==> config.mk <==
export PLATFORM = asap7
export DESIGN_NAME = agc_lock_monitor
export DESIGN_NICKNAME = d
export VERILOG_FILES = /design/src/rtl/agc_lock_monitor.sv
export SDC_FILE = /design/constraint.sdc
export NUM_CORES = 1
export LEC_CHECK = 0
export ABC_AREA = 0
export BUFFER_PORTS_ARGS = -buffer_cell BUFx2_ASAP7_75t_R
export CORE_UTILIZATION = 34
export CORNER = BC
export CTS_CLUSTER_SIZE = 8
export DETAILED_ROUTE_END_ITERATION = 10
export PLACE_DENSITY = 0.58
export SYNTH_ARGS = -nofsm -noshare
export SYNTH_HDL_FRONTEND = slang
export SYNTH_SLANG_ARGS = --single-unit
==> constraint.sdc <==
# times in ps, capacitances in fF
create_clock -name clk -period 990 [get_ports clk]
set_clock_uncertainty 5 [all_clocks]
set_input_delay 49.5 -clock clk [delete_from_list [all_inputs] [get_ports clk]]
set_output_delay 49.5 -clock clk [all_outputs]
set_load 3 [all_outputs]
==> src/rtl/agc_lock_monitor.sv <==
// AGC output level monitor: per-window average of max(|re|,|im|), lock FSM,
// and the gain_en control that can freeze AGC adaptation once locked.
//
// state   | meaning
// --------+---------------------------------------------------------------
// ACQUIRE | counting consecutive good windows toward lock
// LOCKED  | loop settled; counting consecutive bad windows toward unlock
// SETTLE  | lock just lost; next window is discarded while gain re-adapts
module agc_lock_monitor #(
    parameter int SAMPLE_WH  = 16,
    parameter int SAMPLE_FR  = 15,
    parameter int WIN_LOG2   = 6,
    parameter int TARGET     = 8192,
    parameter int TOL        = 1024,
    parameter int LOCK_CNT   = 4,
    parameter int UNLOCK_CNT = 2
) (
    input  logic                 clk,
    input  logic                 rst,
    input  logic                 in_valid,
    input  logic [SAMPLE_WH-1:0] in_real,
    input  logic [SAMPLE_WH-1:0] in_imag,
    input  logic                 freeze_en,
    output logic                 gain_en,
    output logic                 locked,
    output logic [SAMPLE_WH-1:0] level,
    output logic                 level_valid,
    output logic                 lost
);

    localparam int MAG_W = SAMPLE_WH - 1;
    localparam int ACC_W = SAMPLE_WH - 1 + WIN_LOG2;
    localparam int DW    = SAMPLE_WH + 2;
    localparam int GC_W  = $clog2(LOCK_CNT + 1);
    localparam int BC_W  = $clog2(UNLOCK_CNT + 1);

    if (SAMPLE_FR >= SAMPLE_WH || LOCK_CNT < 1 || UNLOCK_CNT < 1) begin : g_param_check
        $error("agc_lock_monitor: illegal parameter set");
    end

    typedef enum logic [1:0] {ACQUIRE, LOCKED, SETTLE} state_t;

    state_t               state_q, state_d;
    logic [MAG_W-1:0]     mag_q, mag_d;
    logic                 mag_v_q, mag_v_d;
    logic [ACC_W-1:0]     acc_q, acc_d;
    logic [WIN_LOG2-1:0]  cnt_q, cnt_d;
    logic [SAMPLE_WH-1:0] level_q, level_d;
    logic                 level_valid_q, level_valid_d;
    logic                 lost_q, lost_d;
    logic                 locked_q, locked_d;
    logic [GC_W-1:0]      good_cnt_q, good_cnt_d, good_inc;
    logic [BC_W-1:0]      bad_cnt_q, bad_cnt_d, bad_inc;

    logic [ACC_W-1:0]     sum;
    logic [MAG_W-1:0]     avg, abs_re, abs_im;
    logic                 win_done, win_good;
    logic signed [DW-1:0] diff;

    // Most negative code has no positive twin; clamp it to full scale.
    function automatic logic [MAG_W-1:0] sat_abs(input logic [SAMPLE_WH-1:0] x);
        logic [MAG_W-1:0] neg;
        neg = ~x[MAG_W-1:0] + 1'b1;
        if (!x[SAMPLE_WH-1]) return x[MAG_W-1:0];
        if (x[MAG_W-1:0] == '0) return '1;
        return neg;
    endfunction

    always_comb begin
        abs_re   = sat_abs(in_real);
        abs_im   = sat_abs(in_imag);
        mag_d    = in_valid ? ((abs_re > abs_im) ? abs_re : abs_im) : mag_q;
        mag_v_d  = in_valid;

        sum      = acc_q + ACC_W'(mag_q);
        avg      = sum[ACC_W-1:WIN_LOG2];
        win_done = mag_v_q && (cnt_q == '1);
        diff     = $signed(DW'(avg)) - $signed(DW'(TARGET));
        win_good = (diff <= $signed(DW'(TOL))) && (diff >= -$signed(DW'(TOL)));

        acc_d         = acc_q;
        cnt_d         = cnt_q;
        level_d       = level_q;
        level_valid_d = 1'b0;
        if (mag_v_q) begin
            cnt_d = cnt_q + 1'b1;
            acc_d = win_done ? '0 : sum;
        end
        if (win_done) begin
            level_d       = SAMPLE_WH'(avg);
            level_valid_d = 1'b1;
        end
    end

    always_comb begin
        state_d    = state_q;
        good_cnt_d = good_cnt_q;
        bad_cnt_d  = bad_cnt_q;
        lost_d     = 1'b0;
        good_inc   = good_cnt_q + 1'b1;
        bad_inc    = bad_cnt_q + 1'b1;
        if (win_done) begin
            case (state_q)
                ACQUIRE: begin
                    if (!win_good) begin
                        good_cnt_d = '0;
                    end else if (good_inc == GC_W'(LOCK_CNT)) begin
                        state_d    = LOCKED;
                        good_cnt_d = '0;
                        bad_cnt_d  = '0;
                    end else begin
                        good_cnt_d = good_inc;
                    end
                end
                LOCKED: begin
                    if (win_good) begin
                        bad_cnt_d = '0;
                    end else if (bad_inc == BC_W'(UNLOCK_CNT)) begin
                        state_d    = SETTLE;
                        lost_d     = 1'b1;
                        good_cnt_d = '0;
                        bad_cnt_d  = '0;
                    end else begin
                        bad_cnt_d = bad_inc;
                    end
                end
                SETTLE:  state_d = ACQUIRE;
                default: state_d = ACQUIRE;
            endcase
        end
        locked_d = (state_d == LOCKED);
    end

    always_ff @(posedge clk or posedge rst) begin
        if (rst) begin
            state_q       <= ACQUIRE;
            mag_q         <= '0;
            mag_v_q       <= 1'b0;
            acc_q         <= '0;
            cnt_q         <= '0;
            level_q       <= '0;
            level_valid_q <= 1'b0;
            lost_q        <= 1'b0;
            locked_q      <= 1'b0;
            good_cnt_q    <= '0;
            bad_cnt_q     <= '0;
        end else begin
            state_q       <= state_d;
            mag_q         <= mag_d;
            mag_v_q       <= mag_v_d;
            acc_q         <= acc_d;
            cnt_q         <= cnt_d;
            level_q       <= level_d;
            level_valid_q <= level_valid_d;
            lost_q        <= lost_d;
            locked_q      <= locked_d;
            good_cnt_q    <= good_cnt_d;
            bad_cnt_q     <= bad_cnt_d;
        end
    end

    assign level       = level_q;
    assign level_valid = level_valid_q;
    assign lost        = lost_q;
    assign locked      = locked_q;
    assign gain_en     = ~(locked_q & freeze_en);

endmodule

==> results.py, run 1 <==
metrics = {
    "timing": {
        "fmax_ghz": 2.37,
        "slew_headroom": 0.316,
        "hold_violations": 0,
        "fin_crit_ps": 421,
        "tightest_slew_ps": 219,
        "finalWorstSetupSlack_ps": 569,
        "finalSetupTns_ps": 0,
        "slew_violations": 0,
        "setup_viol": 0,
        "post-route-period-util": 0.426,
        "grt_setup_unrepaired": "no",
    },
    "placed_design": {
        "place_congestion": 0.543,
        "dp_slack_ps": 567,
        "placed_cell_area_um2": 95.0,
        "dpl.hpwl_mm": 1.30,
        "io_buffers": 54,
        "place_inst": 853,
    },
    "pwr": {
        "switchingPower_mw": 0.263,
        "pwr-share-comb": 0.602,
        "leakage_nw": 51.6,
        "vdd_drop_max_uv": 2040,
        "clock_power_share": 0.120,
        "power_density_mw_per_mm2": 6450,
        "switching_share": 0.421,
        "power.internal_mw": 0.362,
        "seqPwrFrac": 0.278,
    },
    "clock_tree": {
        "clkTransAtPathRegs_ps": 17,
        "clk_path_buf_depth": 2,
        "numCtsBuffers": 9,
        "clk_latency_ps": 48,
        "root_buffer": "BUFx4",
        "hold_buffers": 0,
        "cts_setup_buffers": 0,
        "cts_htree_levels": 3,
        "post_cts_resized": 0,
        "cts.sinks": 68,
        "cts_tree": "built",
    },
    "die": {
        "core-area_um2": 255,
        "io_pins": 56,
        "die_height_um": 18.0,
        "rows": 59,
        "fp.dieW_um": 18.0,
        "start_util": 0.343,
        "dieArea_um2": 325,
    },
    "detailed_routing": {
        "drt_wl_total_mm": 1.66,
        "antenna_left": 0,
        "dr_wl_m3_um": 831,
        "vias_per_cell": 7.05,
        "vias": 6125,
        "firstDrtPassIters": 7,
        "drt-m2-wl_um": 702,
        "drc": 0,
        "drt_iter0_drc": 136,
        "wl_per_cell_um": 1.91,
        "route.m4.wl_um": 90,
    },
    "yosys": {
        "synth-seq-cells": 68,
        "yosysWarningCount": 1,
        "synth_area_leaders": "DFFASRHQNx1 30%, XNOR2x2 6.1%, NAND2x1 4.5%",
        "synthDistinctLibCells": 48,
        "async_reset_ff_frac": 1.00,
        "synth_area_um2": 87.3,
        "synthTopCellsByCount": "68 x DFFASRHQNx1, 62 x INVx1, 45 x NAND2x1",
        "synth_top_area_frac": 0.295,
        "yosysTopAreaCell": "DFFASRHQNx1",
        "syn_inst": 644,
        "synth-seq-area-share": 0.295,
        "synth_area_per_cell_um2": 0.136,
        "synth_most_common_cell": "DFFASRHQNx1",
        "synth_flop_cell": "DFFASRHQNx1",
    },
    "global_route": {
        "grt_pass1_vias": 5538,
        "grt_use_total": 0.0626,
        "grt_pass1_wl_mm": 2.70,
        "grt_overflow": 0,
        "grt_max_degree": 69,
    },
    "critical_path": {
        "crit_arrival_ps": 461,
        "endpoint_kind": "flop",
        "required_ps": 1030,
        "crit_type": "reg -> reg",
        "worstPathMaxFanout": 27,
        "start_kind": "flop",
    },
    "cells_and_area": {
        "nFillCells": 1272,
        "fin_nets": 783,
        "fin_util": 0.380,
        "final_cells": 869,
        "n_antenna_cell": 0,
        "drive_gt1_frac": 0.377,
        "synthToLayoutAreaGrowth_pct": 11.0,
        "final_area_um2": 96.9,
    },
    "flow_run": {
        "max-cap-violations": 0,
    },
    "outcome": {
        "status": "finished clean",
    },
    "hold_path": {
        "hold_class": "in -> reg",
    },
}
==> per-stage QoR <==
stage	total power [mW]	hold WS, ps
floorplan	0.512	34.5
global placement	0.553	36.6
detailed placement	0.554	36.8
CTS	0.628	7.72
global route	0.650	6.45
finish	0.625	8.98
==> sequential cells by signal (all words and copies together), names as in the netlist <==
register,count
mag_v_q,1
mag_q,15
level_valid,1
state_q,2
lost,1
locked,1
cnt_q,6
good_cnt_q,3
level,15
acc_q,21
bad_cnt_q,2
==> path summary, 6_finish.rpt <==
kind	cells past startpoint	to	slack, ps	start
max	8	good_cnt_q[1]$_DFFE_PP0P_	569	mag_v_q$_DFF_PP0_
min	1	mag_v_q$_DFF_PP0_	9	in_valid
max reg2reg	8	good_cnt_q[1]$_DFFE_PP0P_	569	mag_v_q$_DFF_PP0_
min reg2reg	1	bad_cnt_q[1]$_DFFE_PP0P_	37	bad_cnt_q[1]$_DFFE_PP0P_
max in group asynchronous	2	acc_q[10]$_DFFE_PP0P_	895	rst
min in group asynchronous	2	good_cnt_q[0]$_DFFE_PP0P_	41	rst
==> worst max-delay path, stage by stage, from the launching register on <==
cell and delay [ps]:
DFFASRHQNx1 86, OR3x1 44, OR3x1 30, OR3x1 65, INVx1 99, AND2x2 36
NAND2x1 11, AO21x1 16, AO22x1 18
==> power by group through the flow <==
stage	registers [mW]	clock network [mW]	logic [mW]
after floorplan	0.165	0	0.347
final	0.174	0.0748	0.376
after CTS	0.174	0.0760	0.378
after detailed placement	0.176	0	0.377
after global routing	0.177	0.0796	0.393
after global placement	0.177	0	0.377
==> kinds of logic after synthesis <==
group,after synthesis,share of synthesized area
AO/OA/AOI/OAI,195,0.282
XOR/XNOR,55,0.101
AND/OR/NAND/NOR,220,0.240
buffers and inverters,92,0.0613
other,2,0.00100
flip-flops,68,0.295
adder cells (fa/ha/maj),12,0.0189
==> per-layer routing <==
layer | vias to the layer above | track usage | part of all wire
M3 | 195 | 0.125 | 0.50
M7 | - | 0 | 0
M5 | 0 | 0.0155 | 0.019
M4 | 32 | 0.0150 | 0.054
M2 | 3462 | 0.151 | 0.42
M1 | 2436 | - | -
M6 | 0 | 0 | 0
==> layout make-up <==
cell class	instances	area, um2	area share
Clock inverter	6	0.758	0.00783
Clock buffer	10	1.15	0.0119
Inverter	62	2.73	0.0281
Tap cell	118	3.44	0.0355
Sequential cell	68	25.8	0.266
Multi-Input combinational cell	482	56.1	0.579
Tie cell	69	3.02	0.0312
Timing Repair Buffer	54	3.94	0.0406
==> placed cells by master, fill, tap and decap left out, drive strengths merged, types with 5 or more instances in the layout <==
cell type  synthesis  final
AO211              5      5
OR4               18     18
OR2               19     19
AO221              7      7
OAI22             11     11
OR3               38     38
TIEHI              1     68
OAI21             19     19
XNOR2             33     33
MAJ               11     11
OA211             29     29
NOR2              22     22
AOI211             7      7
NAND2             46     46
BUF               30     64
NOR3               8      8
AO21              34     34
OA21              31     31
AND2              36     36
AND3              14     14
OA31              10     10
AOI21             13     13
DFFASRHQN         68     68
XOR2              22     22
AND5               6      6
INV               62     67
AND4               5      5
AO22              13     13
No activity file was read; power rests on OpenSTA's default activity.
==> run 2: changes to the inputs <==
- clock period: 990 -> 400 ps (I/O delays scaled with it)
==> run 2 against run 1 <==
Power rose to 2.5 times the previous value; wire length up 2.2%; highest routed layer unchanged; hold slack worse by 3.3 ps; cell area is 0.95% higher; flip-flop and latch count did not move; combinational power increased by 150%; largest power group unchanged; die area is the same; utilization is 0.36 points higher.
==> results.py, run 2 (same netlist as run 1, synthesis figures left out) <==
metrics = {
    "critical_path": {
        "endpoint_kind": "flop",
        "crit_arrival_ps": 402,
        "path_common_cell": "OA211x2",
        "path_delay_family": "simple AND/OR/NAND/NOR gates",
        "path_cells": "NOR2x1 > FAx1 > MAJx2 > MAJx2 > OA211x2 > OAI21x1 > XNOR2x2 > AND5x1 > AND5x1 > OA211x2 > OR3x1 > OA211x2",
        "crit_type": "reg -> reg",
        "start_kind": "flop",
        "required_ps": 429,
        "max_stage_delay_ps": 57,
        "crit_slowest_cell": "DFFASRHQNx1",
        "worstPathMaxFanout": 11,
        "rrSetupSlack_ps": 28,
        "crit_buf_inv": 0,
    },
    "clock_tree": {
        "clk_latency_ps": 48,
        "cts_htree_levels": 3,
        "cts.sinks": 68,
        "clkTransAtPathRegs_ps": 17,
        "root_buffer": "BUFx4",
        "clk_path_buf_depth": 2,
        "post_cts_resized": 0,
        "cts_tree": "built",
        "numCtsBuffers": 9,
    },
    "detailed_routing": {
        "drt_iter0_drc": 105,
        "drt_wl_total_mm": 1.69,
        "vias": 6195,
        "antenna_left": 0,
        "drc": 0,
        "wl_per_cell_um": 1.93,
        "firstDrtPassIters": 4,
        "vias_per_cell": 7.04,
    },
    "pwr": {
        "leakage_nw": 52.8,
        "clock_power_share": 0.130,
        "pwr-share-comb": 0.598,
        "switchingPower_mw": 0.644,
        "power.internal_mw": 0.922,
        "finalPower_mw": 1.57,
        "vdd_drop_max_uv": 5150,
        "switching_share": 0.411,
        "power_density_mw_per_mm2": 16000,
        "seqPwrFrac": 0.273,
    },
    "cells_and_area": {
        "fin_nets": 794,
        "nFillCells": 1283,
        "top_register": "acc_q",
        "final_cell_mix": "68 x DFFASRHQNx1, 68 x TIEHIx1, 61 x INVx1, 56 x BUFx2, 45 x NAND2x1",
        "largest_reg_flops": 21,
        "synthToLayoutAreaGrowth_pct": 12.0,
        "n_antenna_cell": 0,
        "drive_gt1_frac": 0.386,
        "multiInputGateArea_um2": 56.1,
        "seq_area_um2": 25.8,
    },
    "timing": {
        "slew_headroom": 0.319,
        "hold_violations": 0,
        "post-route-period-util": 0.931,
        "grt_setup_unrepaired": "no",
        "finalSetupTns_ps": 0,
        "setup_viol": 0,
        "slew_violations": 0,
        "fmax_ghz": 2.68,
        "fin_crit_ps": 372,
        "tightest_slew_ps": 218,
    },
    "hold_path": {
        "hold_class": "in -> reg",
    },
    "die": {
        "fp.dieW_um": 18.0,
        "core-area_um2": 255,
        "die_height_um": 18.0,
        "io_pins": 56,
        "start_util": 0.343,
        "rows": 59,
        "dieArea_um2": 325,
    },
    "placed_design": {
        "place_congestion": 0.555,
        "dpl.hpwl_mm": 1.34,
        "io_buffers": 54,
    },
    "outcome": {
        "status": "finished clean",
    },
    "global_route": {
        "grt_pass1_wl_mm": 2.77,
        "grt_use_total": 0.0643,
        "grt_overflow": 0,
        "grt_max_degree": 69,
        "grt_pass1_vias": 5721,
    },
    "flow_run": {
        "max-cap-violations": 0,
    },
}
-- run 2: changes by cell type in the layout (fill, tap and decap cells not counted) --
cell and delta:
BUFx12 +1, INVx5 -1, BUFx3 +9, BUFx2 +2
BUFx8 +1, CKINVDCx5p33 -1
-- run 2: power by group through the flow --
| stage | clock network [mW] | logic [mW] | registers (mW) |
|---|---|---|---|
| final | 0.203 | 0.936 | 0.427 |
| after detailed placement | 0 | 0.939 | 0.433 |
| after CTS | 0.206 | 0.940 | 0.428 |
| after floorplan | 0 | 0.859 | 0.409 |
| after global placement | 0 | 0.935 | 0.434 |
| after global routing | 0.215 | 0.979 | 0.435 |
-- run 2: final timing paths --
| path | start | end | cells after the start |
|---|---|---|---|
| worst min-delay path | in_valid | mag_v_q$_DFF_PP0_ | 3 |
| worst max-delay path | mag_q[0]$_DFFE_PP0P_ | locked$_DFF_PP0_ | 12 |
| min in group asynchronous | rst | good_cnt_q[0]$_DFFE_PP0P_ | 2 |
| max in group asynchronous | rst | level[6]$_DFFE_PP0P_ | 2 |
| worst max register to register | mag_q[0]$_DFFE_PP0P_ | locked$_DFF_PP0_ | 12 |
| worst min register to register | bad_cnt_q[1]$_DFFE_PP0P_ | bad_cnt_q[1]$_DFFE_PP0P_ | 1 |
-- run 2: layout make-up --
class | count | area share
Tie cell | 69 | 0.0309
Inverter | 62 | 0.0279
Sequential cell | 68 | 0.264
Clock inverter | 4 | 0.00343
Multi-Input combinational cell | 482 | 0.573
Tap cell | 118 | 0.0352
Timing Repair Buffer | 65 | 0.0498
Clock buffer | 12 | 0.0160
-- run 2: layer usage --
metal / global-route usage / vias to the layer above / wire length (um)
M5: 0.0145 / 0 / 29
M6: 0 / 0 / 0
M1: - / 2456 / -
M7: 0 / - / 0
M2: 0.149 / 3519 / 701
M3: 0.134 / 191 / 859
M4: 0.0157 / 29 / 104
-- run 2: repair_timing --
| action | 4_1_cts | 5_1_grt |
|---|---|---|
| hold buffers | 2 | 0 |
| hold endpoints to repair | 1 | 0 |
| setup buffers | 0 | 0 |
-- run 2: stage by stage --
step	setup WS [ps]	hold slack [ps]	utilization	instance area, um2	instances
final	27.5	5.73	0.384	97.8	880
after global routing	16.7	5.36	0.384	97.8	880
after CTS	28.6	5.82	0.384	97.8	880
after detailed placement	31.8	33.7	0.376	95.8	862
after global placement	34.9	33.3	0.376	95.8	862
after floorplan	46.7	5.03	-	90.2	711
-- run 2: tightest hold or removal path: stages --
cell and delay, ps:
BUFx2 10, BUFx2 21, BUFx2 19
==> run 3: changes to the inputs <==
- CELL_PAD_IN_SITES_DETAIL_PLACEMENT: default -> 1
- CELL_PAD_IN_SITES_GLOBAL_PLACEMENT: default -> 2
- PLACE_DENSITY: 0.58 -> 0.77
- SLEW_MARGIN: default -> 25
==> run 3 against run 2 <==
Setup slack worse by 0.55 ps; global-route usage up 0.61 points; fmax down 0.15%; utilization up 0.31 points; via count up 1.5%; non-clock buffer count up 5; cell area up 0.81%; wire length up 9.3%; combinational power up 0.9%; critical path type unchanged; critical endpoint unchanged.
==> results.py, run 3 (same netlist as run 1, synthesis figures left out) <==
metrics = {
    "detailed_routing": {
        "routed.top_layer": "M5",
        "antenna_left": 0,
        "drt_iter0_drc": 101,
        "vias_per_cell": 7.10,
        "dr_wl_m3_um": 983,
        "drt_wl_total_mm": 1.85,
        "vias": 6286,
        "drc": 0,
        "wl_per_cell_um": 2.09,
        "route.m4.wl_um": 76,
        "drt-m2-wl_um": 753,
        "firstDrtPassIters": 4,
    },
    "die": {
        "die_height_um": 18.0,
        "rows": 59,
        "io_pins": 56,
        "dieArea_um2": 325,
        "start_util": 0.343,
        "fp.dieW_um": 18.0,
        "core-area_um2": 255,
    },
    "critical_path": {
        "crit_slowest_cell": "DFFASRHQNx1",
        "rr_worst_depth": 12,
        "path_common_cell": "OA211x2",
        "path_delay_family": "simple AND/OR/NAND/NOR gates",
        "required_ps": 429,
        "max_stage_delay_ps": 57,
        "start_kind": "flop",
        "cp.depth": 12,
        "crit_arrival_ps": 402,
        "crit_type": "reg -> reg",
        "worstPathMaxFanout": 11,
        "path_cells": "NOR2x1 > FAx1 > MAJx2 > MAJx2 > OA211x2 > OAI21x1 > XNOR2x2 > AND5x1 > AND5x1 > OA211x2 > OR3x1 > OA211x2",
        "endpoint_kind": "flop",
        "crit_buf_inv": 0,
    },
    "cells_and_area": {
        "drive_gt1_frac": 0.390,
        "top_register": "acc_q",
        "nFillCells": 1544,
        "fin_nets": 799,
        "final_area_um2": 98.6,
        "n_antenna_cell": 0,
        "final_cell_mix": "68 x DFFASRHQNx1, 68 x TIEHIx1, 62 x BUFx2, 61 x INVx1, 45 x NAND2x1",
        "largest_reg_flops": 21,
        "final_cells": 885,
        "synthToLayoutAreaGrowth_pct": 12.9,
        "fin_util": 0.387,
    },
    "placed_design": {
        "placed_cell_area_um2": 95.7,
        "io_buffers": 54,
        "dpl.hpwl_mm": 1.48,
        "place_inst": 861,
        "place_congestion": 0.591,
    },
    "pwr": {
        "leakage_nw": 53.4,
        "vdd_drop_max_uv": 5170,
        "power_density_mw_per_mm2": 15900,
    },
    "clock_tree": {
        "cts_setup_buffers": 0,
        "clk_path_buf_depth": 2,
        "cts.sinks": 68,
        "post_cts_resized": 0,
        "numCtsBuffers": 9,
        "clkTransAtPathRegs_ps": 18,
        "clk_latency_ps": 47,
        "cts_htree_levels": 3,
        "hold_buffers": 2,
        "cts_tree": "built",
        "root_buffer": "BUFx4",
    },
    "timing": {
        "hold_violations": 0,
        "slew_violations": 0,
        "fin_crit_ps": 373,
        "fmax_ghz": 2.68,
        "tightest_slew_ps": 185,
        "setup_viol": 0,
        "finalSetupTns_ps": 0,
        "slew_headroom": 0.421,
        "post-route-period-util": 0.933,
        "grt_setup_unrepaired": "no",
    },
    "global_route": {
        "grt_use_total": 0.0704,
        "grt_pass1_wl_mm": 3.04,
        "grt_pass1_vias": 6208,
        "grt_max_degree": 69,
        "grt_overflow": 0,
    },
    "flow_run": {
        "max-cap-violations": 0,
    },
    "hold_path": {
        "min_path_cells": 3,
        "hold_class": "in -> reg",
    },
    "outcome": {
        "status": "finished clean",
    },
}
[run 3: through the flow]
| stage | worst slack [ps] | power [mW] | hold WS (ps) |
|---|---|---|---|
| 6_report | 27.0 | 1.57 | 5.49 |
| 5_1_grt | 15.6 | 1.63 | 4.78 |
| 4_1_cts | 27.5 | 1.57 | 4.88 |
| 3_5_place_dp | 29.9 | 1.38 | 32.8 |
| 3_3_place_gp | 35.4 | 1.36 | 32.5 |
| 2_1_floorplan | 46.7 | 1.27 | 5.03 |
[run 3: final cells by class]
type	instances	area (um2)	share of cell area
inverters	62	2.73	0.0277
clock inverters	2	0.190	0.00192
tie cells	69	3.02	0.0306
flip-flops and latches	68	25.8	0.261
multi-input cells	482	56.1	0.569
clock buffers	14	1.65	0.0167
well taps	118	3.44	0.0349
repair buffers	70	5.72	0.0580
[run 3: worst paths after layout]
path	slack, ps	start	to
min in group asynchronous	8	rst	level[0]$_DFFE_PP0P_
worst min-delay path	5	in_valid	mag_v_q$_DFF_PP0_
worst max register to register	27	mag_q[0]$_DFFE_PP0P_	locked$_DFF_PP0_
worst min register to register	39	bad_cnt_q[1]$_DFFE_PP0P_	bad_cnt_q[1]$_DFFE_PP0P_
worst max-delay path	27	mag_q[0]$_DFFE_PP0P_	locked$_DFF_PP0_
max in group asynchronous	334	rst	level[2]$_DFFE_PP0P_
[run 3: metal layers]
| metal | up-vias | global-route usage |
|---|---|---|
| M1 | 2466 | - |
| M4 | 32 | 0.0121 |
| M6 | 0 | 0 |
| M7 | - | 0 |
| M3 | 198 | 0.153 |
| M5 | 0 | 0.0190 |
| M2 | 3590 | 0.156 |
[run 3: worst reg2reg max path, stage by stage (launching register included)]
cell	delay, ps
DFFASRHQNx1	57
NOR2x1	16
FAx1	22
MAJx2	25
MAJx2	24
OA211x2	28
OAI21x1	15
XNOR2x2	27
AND5x1	30
AND5x1	29
OA211x2	32
OR3x1	26
OA211x2	24
[run 3: power by group]
part / total [mW] / internal, mW / switching [mW]
Sequential: 0.426 / 0.325 / 0.102
Clock: 0.196 / 0.102 / 0.0936
Combinational: 0.944 / 0.496 / 0.448
Total: 1.57 / 0.923 / 0.644
